--- config.mk ---
export PLATFORM = ihp-sg13g2
export DESIGN_NAME = bitstream_feeder
export DESIGN_NICKNAME = d
export VERILOG_FILES = /design/src/rtl/bitstream_feeder_pkg.sv /design/src/rtl/byte_fifo.sv /design/src/rtl/bitstream_feeder.sv
export SDC_FILE = /design/constraint.sdc
export NUM_CORES = 1
export LEC_CHECK = 0
export ABC_AREA = 1
export BUFFER_PORTS_ARGS = -buffer_cell sg13g2_buf_2
export CORE_MARGIN = 35
export CORE_UTILIZATION = 45
export DETAILED_ROUTE_END_ITERATION = 10
export GPL_TIMING_DRIVEN = 0
export PLACE_DENSITY = 0.79
export SLEW_MARGIN = 20
export SYNTH_ARGS = -nofsm -noshare
export SYNTH_HDL_FRONTEND = slang
export SYNTH_HIERARCHICAL = 1
export SYNTH_SLANG_ARGS = --single-unit
--- constraint.sdc ---
create_clock -name clk -period 3.8 [get_ports clk]
set_input_delay 0.19 -clock clk [delete_from_list [all_inputs] [get_ports clk]]
set_output_delay 0.19 -clock clk [all_outputs]
set_load 0.01 [all_outputs]
--- src/rtl/bitstream_feeder_pkg.sv ---
// Shared constants and types for the arithmetic-decoder front end.
package bitstream_feeder_pkg;

  // Stream granularity and default input buffering for the feeder.
  localparam int unsigned BYTE_W        = 8;
  localparam int unsigned DEPTH_DEFAULT = 4;

  // Arithmetic decoder constants.
  localparam int unsigned RANGE_W      = 9;
  localparam int unsigned OFFSET_W     = 9;
  localparam int unsigned RANGE_INIT   = 510;
  localparam int unsigned RENORM_LIMIT = 256;

  typedef logic [BYTE_W-1:0] byte_t;

endpackage

--- src/rtl/byte_fifo.sv ---
// Byte FIFO: storage array, head/tail pointers and occupancy.
// Callers present push_i/pop_i already qualified against full/empty.
module byte_fifo
  import bitstream_feeder_pkg::*;
#(
  parameter int unsigned DEPTH = DEPTH_DEFAULT,
  localparam int unsigned PtrW = $clog2(DEPTH),
  localparam int unsigned LvlW = PtrW + 1
) (
  input  logic            clk,
  input  logic            reset,
  input  logic            clear_i,
  input  logic            push_i,
  input  logic            pop_i,
  input  byte_t           wdata_i,
  output byte_t           rdata_o,
  output logic [LvlW-1:0] level_o
);

  byte_t           mem_q [DEPTH];
  logic [PtrW-1:0] head_q, head_d;
  logic [PtrW-1:0] tail_q, tail_d;
  logic [LvlW-1:0] level_q, level_d;

  // Next-state for pointers and occupancy; clear dominates push and pop.
  always_comb begin
    head_d  = head_q;
    tail_d  = tail_q;
    level_d = level_q;
    if (clear_i) begin
      head_d  = '0;
      tail_d  = '0;
      level_d = '0;
    end else begin
      // DEPTH is a power of two, so pointer overflow is the modulo wrap.
      if (push_i) tail_d = tail_q + PtrW'(1);
      if (pop_i)  head_d = head_q + PtrW'(1);
      unique case ({push_i, pop_i})
        2'b10:   level_d = level_q + LvlW'(1);
        2'b01:   level_d = level_q - LvlW'(1);
        default: level_d = level_q;
      endcase
    end
  end

  // Pointer and occupancy registers.
  always_ff @(posedge clk or posedge reset) begin
    if (reset) begin
      head_q  <= '0;
      tail_q  <= '0;
      level_q <= '0;
    end else begin
      head_q  <= head_d;
      tail_q  <= tail_d;
      level_q <= level_d;
    end
  end

  // Storage has no reset; entries are only read once written.
  always_ff @(posedge clk) begin
    if (push_i && !clear_i) begin
      mem_q[tail_q] <= wdata_i;
    end
  end

  assign rdata_o = mem_q[head_q];
  assign level_o = level_q;

endmodule

--- src/rtl/bitstream_feeder.sv ---
// Feeds bitstream bytes to the arithmetic decoder through a small FIFO,
// flagging stalls, sticky underflow and counting consumed bytes.
module bitstream_feeder
  import bitstream_feeder_pkg::*;
#(
  parameter int unsigned DEPTH = DEPTH_DEFAULT,
  parameter int unsigned CNT_W = 16,
  localparam int unsigned LvlW = $clog2(DEPTH) + 1
) (
  input  logic             clk,
  input  logic             reset,
  input  logic             flush_i,
  input  logic             in_valid_i,
  input  byte_t            in_data_i,
  output logic             in_ready_o,
  input  logic             request_byte_i,
  output byte_t            data_o,
  output logic             data_valid_o,
  output logic             stall_o,
  output logic             underflow_o,
  output logic [CNT_W-1:0] bytes_consumed_o,
  output logic [LvlW-1:0]  level_o
);

  logic [LvlW-1:0]  level;
  byte_t            head_data;
  logic             push, pop;
  logic             underflow_q, underflow_d;
  logic [CNT_W-1:0] count_q, count_d;

  byte_fifo #(
    .DEPTH (DEPTH)
  ) u_byte_fifo (
    .clk     (clk),
    .reset   (reset),
    .clear_i (flush_i),
    .push_i  (push),
    .pop_i   (pop),
    .wdata_i (in_data_i),
    .rdata_o (head_data),
    .level_o (level)
  );

  // Handshake and presentation depend only on registered occupancy.
  always_comb begin
    in_ready_o   = (level != LvlW'(DEPTH));
    data_valid_o = (level != '0);
    data_o       = data_valid_o ? head_data : '0;
    stall_o      = request_byte_i && !data_valid_o;
    push         = in_valid_i && in_ready_o && !flush_i;
    pop          = request_byte_i && data_valid_o && !flush_i;
  end

  // Sticky underflow and wrapping consumed-byte count, both cleared by flush.
  always_comb begin
    underflow_d = underflow_q | stall_o;
    count_d     = pop ? count_q + CNT_W'(1) : count_q;
    if (flush_i) begin
      underflow_d = 1'b0;
      count_d     = '0;
    end
  end

  // Status registers.
  always_ff @(posedge clk or posedge reset) begin
    if (reset) begin
      underflow_q <= 1'b0;
      count_q     <= '0;
    end else begin
      underflow_q <= underflow_d;
      count_q     <= count_d;
    end
  end

  assign underflow_o      = underflow_q;
  assign bytes_consumed_o = count_q;
  assign level_o          = level;

endmodule
==> results of run 1 <==
==> stage by stage <==
step | std cells | setup slack (ps)
2_1_floorplan | 345 | 2534
3_3_place_gp | 388 | 2304
3_5_place_dp | 402 | 2056
4_1_cts | 411 | 2038
5_1_grt | 411 | 1897
6_report | 411 | 2060
==> power groups by stage <==
stage,clock (mW),combinational [mW],sequential [mW]
after floorplan,0,0.0957,0.922
after global placement,0,0.148,0.924
after detailed placement,0,0.157,0.926
after CTS,0.213,0.157,0.915
after global routing,0.229,0.174,0.919
final,0.209,0.155,0.915
==> state kept, by name (all words and copies together), names as in the netlist <==
| name | flops |
|---|---|
| bytes_consumed_o | 16 |
| u_byte_fifo/tail_q | 2 |
| u_byte_fifo/mem_q | 32 |
| underflow_o | 1 |
| u_byte_fifo/head_q | 2 |
| u_byte_fifo/level_o | 3 |
==> logic make-up after synthesis <==
| kind of cell | share of synthesized area, % |
|---|---|
| simple gates | 22.35 |
| compound gates | 12.81 |
| flops | 54.59 |
| buf+inv | 8.954 |
| xor+xnor | 1.155 |
| other cells | 0.1444 |
==> per-layer routing <==
layer	up-vias	GRT usage [%]	share of wire [%]
Metal2	1074	10.69	51
Metal5	-	0	0
Metal4	0	0	2.5
Metal3	59	7.549	46
Metal1	1227	-	-
==> cell usage in the layout, fill, tap and decap left out <==
cell type / count
nand4_1: 1
xnor2_1: 4
nand2_1: 62
nand3b_1: 1
and3_1: 3
a22oi_1: 8
nand2b_2: 1
o21ai_1: 36
tiehi: 32
nor2_1: 25
and2_1: 1
buf_1: 16
buf_4: 14
nand2b_1: 1
nor2b_2: 1
nor2_2: 2
nand2_2: 3
inv_2: 3
inv_4: 1
buf_16: 2
buf_2: 45
dfrbpq_1: 56
nand3_1: 11
a21o_1: 1
nor2b_1: 9
nor3_1: 11
buf_8: 2
a21oi_1: 24
inv_1: 32
nor3_2: 3
==> path summary, 6_finish.rpt <==
| kind | to | cells after the start |
|---|---|---|
| worst max-delay path | data_o[5] | 9 |
| worst min-delay path | bytes_consumed_o[13] | 2 |
| worst max register to register | u_byte_fifo/level_o[2] | 14 |
| worst min register to register | u_byte_fifo/mem_q[1][1] | 2 |
| max in group asynchronous | bytes_consumed_o[3] | 3 |
| min in group asynchronous | bytes_consumed_o[9] | 2 |
==> final cells by class <==
class	count	area, sq um	area share, %
buffer	13	243.1	4.140
clock buffer	9	130.6	2.224
inverter	36	206.8	3.522
multi-input combinational	208	1825	31.08
sequential	56	2743	46.71
tie	32	232.2	3.954
timing repair buffer	57	491.7	8.372
==> results.py, run 1 <==
metrics = {
    "status": {
        "outcome": "finished, final reports clean",
    },
    "detailed_routing": {
        "wire_per_inst_um": 25.36,
        "vias_per_cell": 5.742,
        "vias": 2360,
        "drtIter0Drc": 70,
        "wl_metal2_um": 5315,
        "wl_metal4_um": 265,
        "first_pass_iters": 4,
        "drc": 0,
        "ant_nets": 0,
        "route.metal3.wl_um": 4842,
        "wl_um": 10420,
    },
    "placed_design": {
        "gp_congestion": 0.5059,
        "dpl.hpwl_um": 8158,
        "port_buffers": 43,
        "post_dp_cell_area_sq_um": 5743,
    },
    "global_routing": {
        "antenna_found_initial": 0,
        "grt_first_pass_wirelength_um": 15720,
        "grt_max_degree": 9,
        "grt_usage_pct": 4.481,
        "overflow": 0,
        "grt_pass1_vias": 2389,
    },
    "clock_tree": {
        "cts_root_buffer": "buf_4",
        "path_clk_slew_ps": 50,
        "postCtsResizedCells": 0,
        "cts_tree": "done",
        "numCtsBuffers": 9,
        "postCtsSetupBuffers": 0,
        "htreeDepth": 3,
        "ctsHoldBuffers": 0,
        "cts_max_path_buffers": 2,
        "clkSinkCount": 56,
        "clk_latency_ps": 230,
    },
    "setup_path": {
        "r2r_start": "u_byte_fifo/level_o[0]",
        "r2r_setup_slack_ps": 2080,
        "worst_setup_path_start_kind": "register",
        "cp_top_family": "buffers and inverters",
        "crit_slowest_cell": "buf_1",
        "worst-path-buf-inv": 6,
        "crit_chain": "buf_4, buf_1, inv_2, buf_2, buf_1, nand2_1, a22oi_1, nor2b_1, buf_2",
        "crit_start": "u_byte_fifo/head_q[0]",
        "cp_max_fo": 8,
        "path_class": "reg2out",
        "worstPathArrival_ps": 1550,
        "critPathRequiredTime_ps": 3610,
        "critical-path-max-stage-delay_ps": 200,
        "setup.worst_path.end_class": "primary output",
    },
    "floorplan": {
        "n_tap_cell": 0,
        "die_height_um": 175.7,
        "io_pins": 44,
        "start_util_pct": 46.63,
        "coreArea_sq_um": 10780,
        "num_rows": 27,
        "fp.dieW_um": 175.7,
        "fp.dieArea_sq_um": 30860,
    },
    "logic_synthesis": {
        "synth_area_leaders": "dfrbpq_1, nand2_1, o21ai_1",
        "ys_seq_area_share_pct": 54.59,
        "ys_top_cells_by_count": "nand2_1, dfrbpq_1, o21ai_1",
        "yosys.cell_count.top_type": "nand2_1",
        "syn_area_sq_um": 5026,
        "synth_top_cell_area_share_pct": 54.59,
        "synth_flop_cell": "dfrbpq_1",
        "yosysTopAreaCell": "dfrbpq_1",
        "synth.distinct_cells": 30,
        "ys_ff_latch": 56,
        "avgSynthCellArea_sq_um": 16.01,
        "yosys_warnings": 4,
        "synthCells": 314,
    },
    "sta": {
        "tns_ps": 0,
        "hold_viol_final": 0,
        "final.hold.worst_slack_ps": 111.8,
        "drv_slew": 0,
        "setup-violations-final": 0,
        "drv_fanout": 0,
        "period_share_pct": 45.78,
        "min_period_ps": 1740,
        "tightest_slew_ps": 268.3,
        "max_freq_mhz": 574.8,
        "slew_headroom_pct": 89.30,
        "clock_skew_ps": 4.817,
        "rsz0062_at_grt": "no",
    },
    "run": {
        "maxCapViolations": 0,
    },
    "layout": {
        "final_layout_size_suffix_gt1_share_pct": 18.73,
        "utilization_pct": 54.49,
        "final_area_sq_um": 5873,
        "syn2layout_area_growth_pct": 16.86,
        "antenna-diode-count": 0,
        "fillCellCount": 613,
        "nNetsFinal": 426,
    },
    "power": {
        "p_seq_share_pct": 71.5,
        "fin_total_pwr_mw": 1.279,
        "combPwrFrac_pct": 12.1,
        "p_int_mw": 1.040,
        "switching_share_pct": 18.65,
        "leakage_nw": 333.3,
        "switchingPower_mw": 0.2386,
        "p_per_area_nw_per_um2": 217.8,
        "ir_worst_vdd_uv": 5620,
        "clkPwrFrac_pct": 16.4,
    },
    "worst_hold_path": {
        "hold_path.startpoint": "flush_i",
        "hold_path.class": "in2reg",
    },
}
No activity file was read; power rests on OpenSTA's default activity.
==> run 2, diff against run 1 <==
ABC_AREA = 0   (was 1)
clock period = 1.7 ns   (was 3.8 ns; I/O delays follow)
==> run 2 against run 1 <==
Non-clock buffer count is 10 lower; design area is 1.9% lower; hold slack worse by 51 ps; sequential share of layout area is 0.88 points higher; critical path depth is 4 lower; synthesized cell count is 28% lower; clock power is 120% higher; critical endpoint is now u_byte_fifo/mem_q[0][3].
==> results.py, run 2 <==
metrics = {
    "status": {
        "outcome": "finished, final reports clean",
    },
    "detailed_routing": {
        "wl_metal2_um": 4665,
        "route.metal3.wl_um": 3779,
        "wire_per_inst_um": 26.87,
        "vias_per_cell": 5.489,
        "vias": 1740,
        "ant_nets": 0,
        "drc": 0,
        "drtIter0Drc": 51,
        "wl_um": 8518,
        "wl_metal4_um": 73,
        "first_pass_iters": 4,
    },
    "logic_synthesis": {
        "ys_seq_area_share_pct": 55.43,
        "synthXorXnorAreaFrac_pct": 4.692,
        "yosys.cell_count.top_type": "dfrbpq_1",
        "yosysTopAreaCell": "dfrbpq_1",
        "synth_area_leaders": "dfrbpq_1, mux2_1, mux4_1",
        "yosys_warnings": 4,
        "ys_ff_latch": 56,
        "synth_mux_area_share_pct": 20.45,
        "synthSimpleGateAreaFrac_pct": 15.29,
        "synth_comb_area_leader": "multiplexers",
        "synth_top_cell_area_share_pct": 55.43,
        "synth.distinct_cells": 28,
        "synth_flop_cell": "dfrbpq_1",
        "synth_compound_area_share_pct": 1.136,
        "avgSynthCellArea_sq_um": 22.00,
        "ys_top_cells_by_count": "dfrbpq_1, mux2_1, nor2_1",
        "synthCells": 225,
        "syn_area_sq_um": 4950,
    },
    "worst_hold_path": {
        "hold_path.class": "in2reg",
        "hold_depth": 2,
        "holdPathEnd": "u_byte_fifo/mem_q[1][7]",
        "hold_path.startpoint": "in_data_i[7]",
    },
    "global_routing": {
        "antenna_found_initial": 0,
        "grt_pass1_vias": 1842,
        "grt_usage_pct": 3.715,
        "grt_max_degree": 9,
        "grt_first_pass_wirelength_um": 12770,
        "overflow": 0,
    },
    "sta": {
        "setup_ws_ps": 202.8,
        "min_period_ps": 1497,
        "period_share_pct": 88.07,
        "hold_viol_final": 0,
        "rsz0062_at_grt": "no",
        "setup-violations-final": 0,
        "drv_fanout": 0,
        "max_freq_mhz": 667.9,
        "drv_slew": 0,
        "tightest_slew_ps": 433.1,
        "slew_headroom_pct": 82.73,
        "clock_skew_ps": 5.039,
    },
    "floorplan": {
        "n_tap_cell": 0,
        "start_util_pct": 46.35,
        "coreArea_sq_um": 10680,
        "die_height_um": 174.9,
        "fp.dieW_um": 174.9,
        "fp.dieArea_sq_um": 30580,
        "io_pins": 44,
        "num_rows": 27,
    },
    "clock_tree": {
        "numCtsBuffers": 9,
        "clk_latency_ps": 230,
        "postCtsSetupBuffers": 0,
        "path_clk_slew_ps": 50,
        "cts_max_path_buffers": 2,
        "cts_root_buffer": "buf_4",
        "cts_tree": "done",
        "clkSinkCount": 56,
        "htreeDepth": 3,
    },
    "layout": {
        "syn2layout_area_growth_pct": 16.46,
        "regMostFlops": "u_byte_fifo/mem_q",
        "nNetsFinal": 332,
        "final_cell_mix": "dfrbpq_1, buf_2, mux2_1",
        "antenna-diode-count": 0,
        "final_common_cell": "dfrbpq_1",
        "final_layout_size_suffix_gt1_share_pct": 19.24,
        "largest_reg_flops": 32,
        "utilization_pct": 53.98,
    },
    "placed_design": {
        "pre_cts_slack_ps": -48.89,
        "dpl.hpwl_um": 6682,
        "gp_congestion": 0.4954,
        "port_buffers": 43,
    },
    "setup_path": {
        "crit_start": "u_byte_fifo/level_o[1]",
        "critPathRequiredTime_ps": 1820,
        "path_class": "reg2reg",
        "r2r_cells": 5,
        "worst_setup_path_start_kind": "register",
        "worstPathArrival_ps": 1610,
        "r2r_start": "u_byte_fifo/level_o[1]",
        "cp_max_fo": 8,
        "setup.worst_path.end_class": "register",
        "reg2reg_to": "u_byte_fifo/mem_q[0][3]",
        "r2r_setup_slack_ps": 200,
    },
    "run": {
        "maxCapViolations": 0,
    },
    "power": {
        "leakage_nw": 336.7,
        "p_per_area_nw_per_um2": 521.1,
        "ir_worst_vdd_uv": 5607,
    },
}
run 2: area by class of cell:
type | count | area [sq um]
tie | 32 | 232.2
sequential | 56 | 2743
inverter | 8 | 43.55
buffer | 8 | 97.98
multi-input combinational | 152 | 2061
clock buffer | 9 | 130.6
timing repair buffer | 52 | 455.4
fill | 573 | 4915
run 2: per-stage QoR:
stage          hold slack (ps)  instance area, sq um  instances  TNS (ps)  total power, mW
3_5_place_dp             302.3                  5630        308    -527.9            2.584
5_1_grt                  37.83                  5764        317         0            3.117
6_report                 60.29                  5764        317         0            3.004
4_1_cts                  48.88                  5761        317         0            3.037
2_1_floorplan            201.2                  5175        256         0            2.409
3_3_place_gp             295.1                  5565        299         0            2.552
run 2: routing by layer:
| metal | up-vias | global-route usage, % | part of all wire [%] |
|---|---|---|---|
| Metal5 | - | 0 | 0 |
| Metal1 | 981 | - | - |
| Metal4 | 0 | 0 | 0.86 |
| Metal3 | 22 | 6.150 | 44 |
| Metal2 | 737 | 8.989 | 55 |
run 2: timing repair:
| action | in CTS | in global routing |
|---|---|---|
| gates resized for setup | 0 | 1 |
| endpoints found under the setup margin | 0 | 1 |
| hold buffers | 0 | 0 |
run 2: worst max-delay path: stages, from the launching register on:
cell and delay (ps):
dfrbpq_1 250, nor2_1 70, a21oi_1 260, nand2b_2 170, nor3_2 380, mux2_1 240
run 2: how the worst max path moves through the flow:
stage	to	slack (ps)	depth (start not counted)
4_1_cts	u_byte_fifo/level_o[2]	110	9
3_5_place_dp	u_byte_fifo/mem_q[0][7]	-50	8
5_1_grt	u_byte_fifo/mem_q[0][3]	20	5
2_1_floorplan	u_byte_fifo/level_o[2]	420	8
3_3_place_gp	u_byte_fifo/mem_q[1][6]	50	7
6_report	u_byte_fifo/mem_q[0][3]	200	5
run 2: cell families after synthesis:
logic type             Yosys count
AO/OA/AOI/OAI                    6
XOR/XNOR                        16
buffers and inverters           16
flip-flops                      56
multiplexers                    47
other                            1
AND/OR/NAND/NOR                 83
run 2: report_power, final:
| part | switching, mW | internal [mW] | total [mW] |
|---|---|---|---|
| registers | 0.0745 | 2.03 | 2.10 |
| logic | 0.190 | 0.254 | 0.444 |
| clock network | 0.262 | 0.195 | 0.457 |
| total | 0.526 | 2.48 | 3.00 |
==> run 3, diff against run 2 <==
RECOVER_POWER = 50   (was default)
==> run 3 against run 2 <==
First-iteration DRC count increased by 9.8%; non-clock buffer count unchanged; register-to-register slack about the same; combinational power decreased by 2%; power decreased by 0.17%; critical path depth unchanged; largest power group unchanged; core utilization decreased by 0.48 points; maximum frequency increased by 0.47%; sequential power about the same; die area unchanged.
==> results.py, run 3 (synthesis results as in run 2) <==
metrics = {
    "run": {
        "maxCapViolations": 0,
    },
    "power": {
        "leakage_nw": 336.7,
        "p_per_area_nw_per_um2": 524.9,
        "fin_total_pwr_mw": 2.999,
        "ir_worst_vdd_uv": 5543,
    },
    "global_routing": {
        "grt_first_pass_wirelength_um": 12770,
        "grt_use_metal2_pct": 8.989,
        "grt_pass1_vias": 1842,
        "top_usage_layer": "Metal2",
        "overflow": 0,
        "grt_max_degree": 9,
        "grt_usage_pct": 3.715,
        "metal4_usage_pct": 0,
        "antenna_found_initial": 0,
        "use_metal3_pct": 6.150,
    },
    "setup_path": {
        "setup.worst_path.end_class": "register",
        "critPathRequiredTime_ps": 1820,
        "endpoint": "u_byte_fifo/mem_q[0][3]",
        "r2r_start": "u_byte_fifo/level_o[1]",
        "r2r_setup_slack_ps": 210,
        "path_class": "reg2reg",
        "r2r_cells": 5,
        "crit_start": "u_byte_fifo/level_o[1]",
        "worst_setup_path_start_kind": "register",
        "cp_max_fo": 8,
        "worstPathArrival_ps": 1610,
        "reg2reg_to": "u_byte_fifo/mem_q[0][3]",
    },
    "detailed_routing": {
        "wire_per_inst_um": 26.73,
        "drc": 0,
        "route.metal3.wl_um": 3784,
        "wl_metal2_um": 4649,
        "wl_metal4_um": 37,
        "drtIter0Drc": 56,
        "vias_per_cell": 5.521,
        "ant_nets": 0,
        "first_pass_iters": 4,
        "vias": 1750,
        "wl_um": 8472,
    },
    "clock_tree": {
        "cts_root_buffer": "buf_4",
        "postCtsResizedCells": 0,
        "htreeDepth": 3,
        "clk_latency_ps": 230,
        "ctsHoldBuffers": 0,
        "clkSinkCount": 56,
        "postCtsSetupBuffers": 0,
        "cts_tree": "done",
        "numCtsBuffers": 9,
        "path_clk_slew_ps": 50,
        "cts_max_path_buffers": 2,
    },
    "sta": {
        "max_freq_mhz": 671.1,
        "tightest_slew_ps": 433.3,
        "drv_slew": 0,
        "min_period_ps": 1490,
        "slew_headroom_pct": 82.72,
        "drv_fanout": 0,
        "setup-violations-final": 0,
        "rsz0062_at_grt": "no",
        "period_share_pct": 87.66,
        "clock_skew_ps": 4.960,
        "hold_viol_final": 0,
    },
    "placed_design": {
        "port_buffers": 43,
        "post_dp_cell_area_sq_um": 5630,
        "gp_congestion": 0.4954,
        "dpl.hpwl_um": 6682,
    },
    "status": {
        "outcome": "finished, final reports clean",
    },
    "layout": {
        "final_cell_mix": "dfrbpq_1, mux2_1, buf_1",
        "nNetsFinal": 332,
        "final_common_cell": "dfrbpq_1",
        "syn2layout_area_growth_pct": 15.43,
        "final_layout_size_suffix_gt1_share_pct": 11.99,
        "regMostFlops": "u_byte_fifo/mem_q",
        "antenna-diode-count": 0,
        "fillCellCount": 587,
        "final_area_sq_um": 5714,
        "largest_reg_flops": 32,
        "utilization_pct": 53.50,
    },
    "floorplan": {
        "fp.dieW_um": 174.9,
        "n_tap_cell": 0,
        "num_rows": 27,
        "coreArea_sq_um": 10680,
        "start_util_pct": 46.35,
        "io_pins": 44,
        "fp.dieArea_sq_um": 30580,
        "die_height_um": 174.9,
    },
    "worst_hold_path": {
        "hold_path.class": "in2reg",
    },
}
==> run 3: cell count changes in the layout (fill, tap and decap cells not counted) <==
cell    change
buf_2      -22
nor4_1      +1
nor4_2      -1
buf_1      +22
==> run 3: area by class of cell <==
class                           instances  area, sq um  area share, %
Sequential cell                        56         2743          48.02
Multi-Input combinational cell        152         2050          35.88
Timing Repair Buffer                   52        415.5          7.272
Tie cell                               32        232.2          4.065
Clock buffer                            9        130.6          2.286
Buffer                                  8        97.98          1.715
Inverter                                8        43.55         0.7621
==> run 3: how the worst min path moves through the flow <==
stage / startpoint / slack, ps / to / cells after the start
floorplan: flush_i / 200 / u_byte_fifo/tail_q[1] / 2
global placement: underflow_o / 300 / underflow_o / 2
detailed placement: underflow_o / 300 / underflow_o / 2
CTS: in_data_i[7] / 50 / u_byte_fifo/mem_q[3][7] / 2
global route: in_data_i[7] / 40 / u_byte_fifo/mem_q[3][7] / 2
finish: in_data_i[7] / 60 / u_byte_fifo/mem_q[1][7] / 2
==> run 3: per-layer routing <==
layer	vias to the layer above	part of all wire [%]
Metal2	755	55
Metal1	982	-
Metal5	-	0
Metal4	0	0.44
Metal3	13	45
==> run 3: critical path, cell delays in order, from the launching register on <==
cell and delay (ps):
dfrbpq_1 250, nor2_1 70, a21oi_1 260, nand2b_2 170, nor3_2 380, mux2_1 240
==> run 3: power by group <==
| part | total (mW) | switching [mW] | internal, mW |
|---|---|---|---|
| Combinational | 0.437 | 0.187 | 0.250 |
| Clock | 0.459 | 0.264 | 0.195 |
| Sequential | 2.10 | 0.0742 | 2.03 |
| Total | 3.00 | 0.525 | 2.47 |
==> run 3: per-stage QoR <==
stage,hold slack (ps),setup slack [ps],setup TNS [ps],cells
6_report,60.72,209.8,0,317
5_1_grt,37.83,26.84,0,317
4_1_cts,48.88,105.0,0,317
3_5_place_dp,302.3,-48.89,-527.9,308
3_3_place_gp,295.1,50.34,0,299
2_1_floorplan,201.2,418.8,0,256
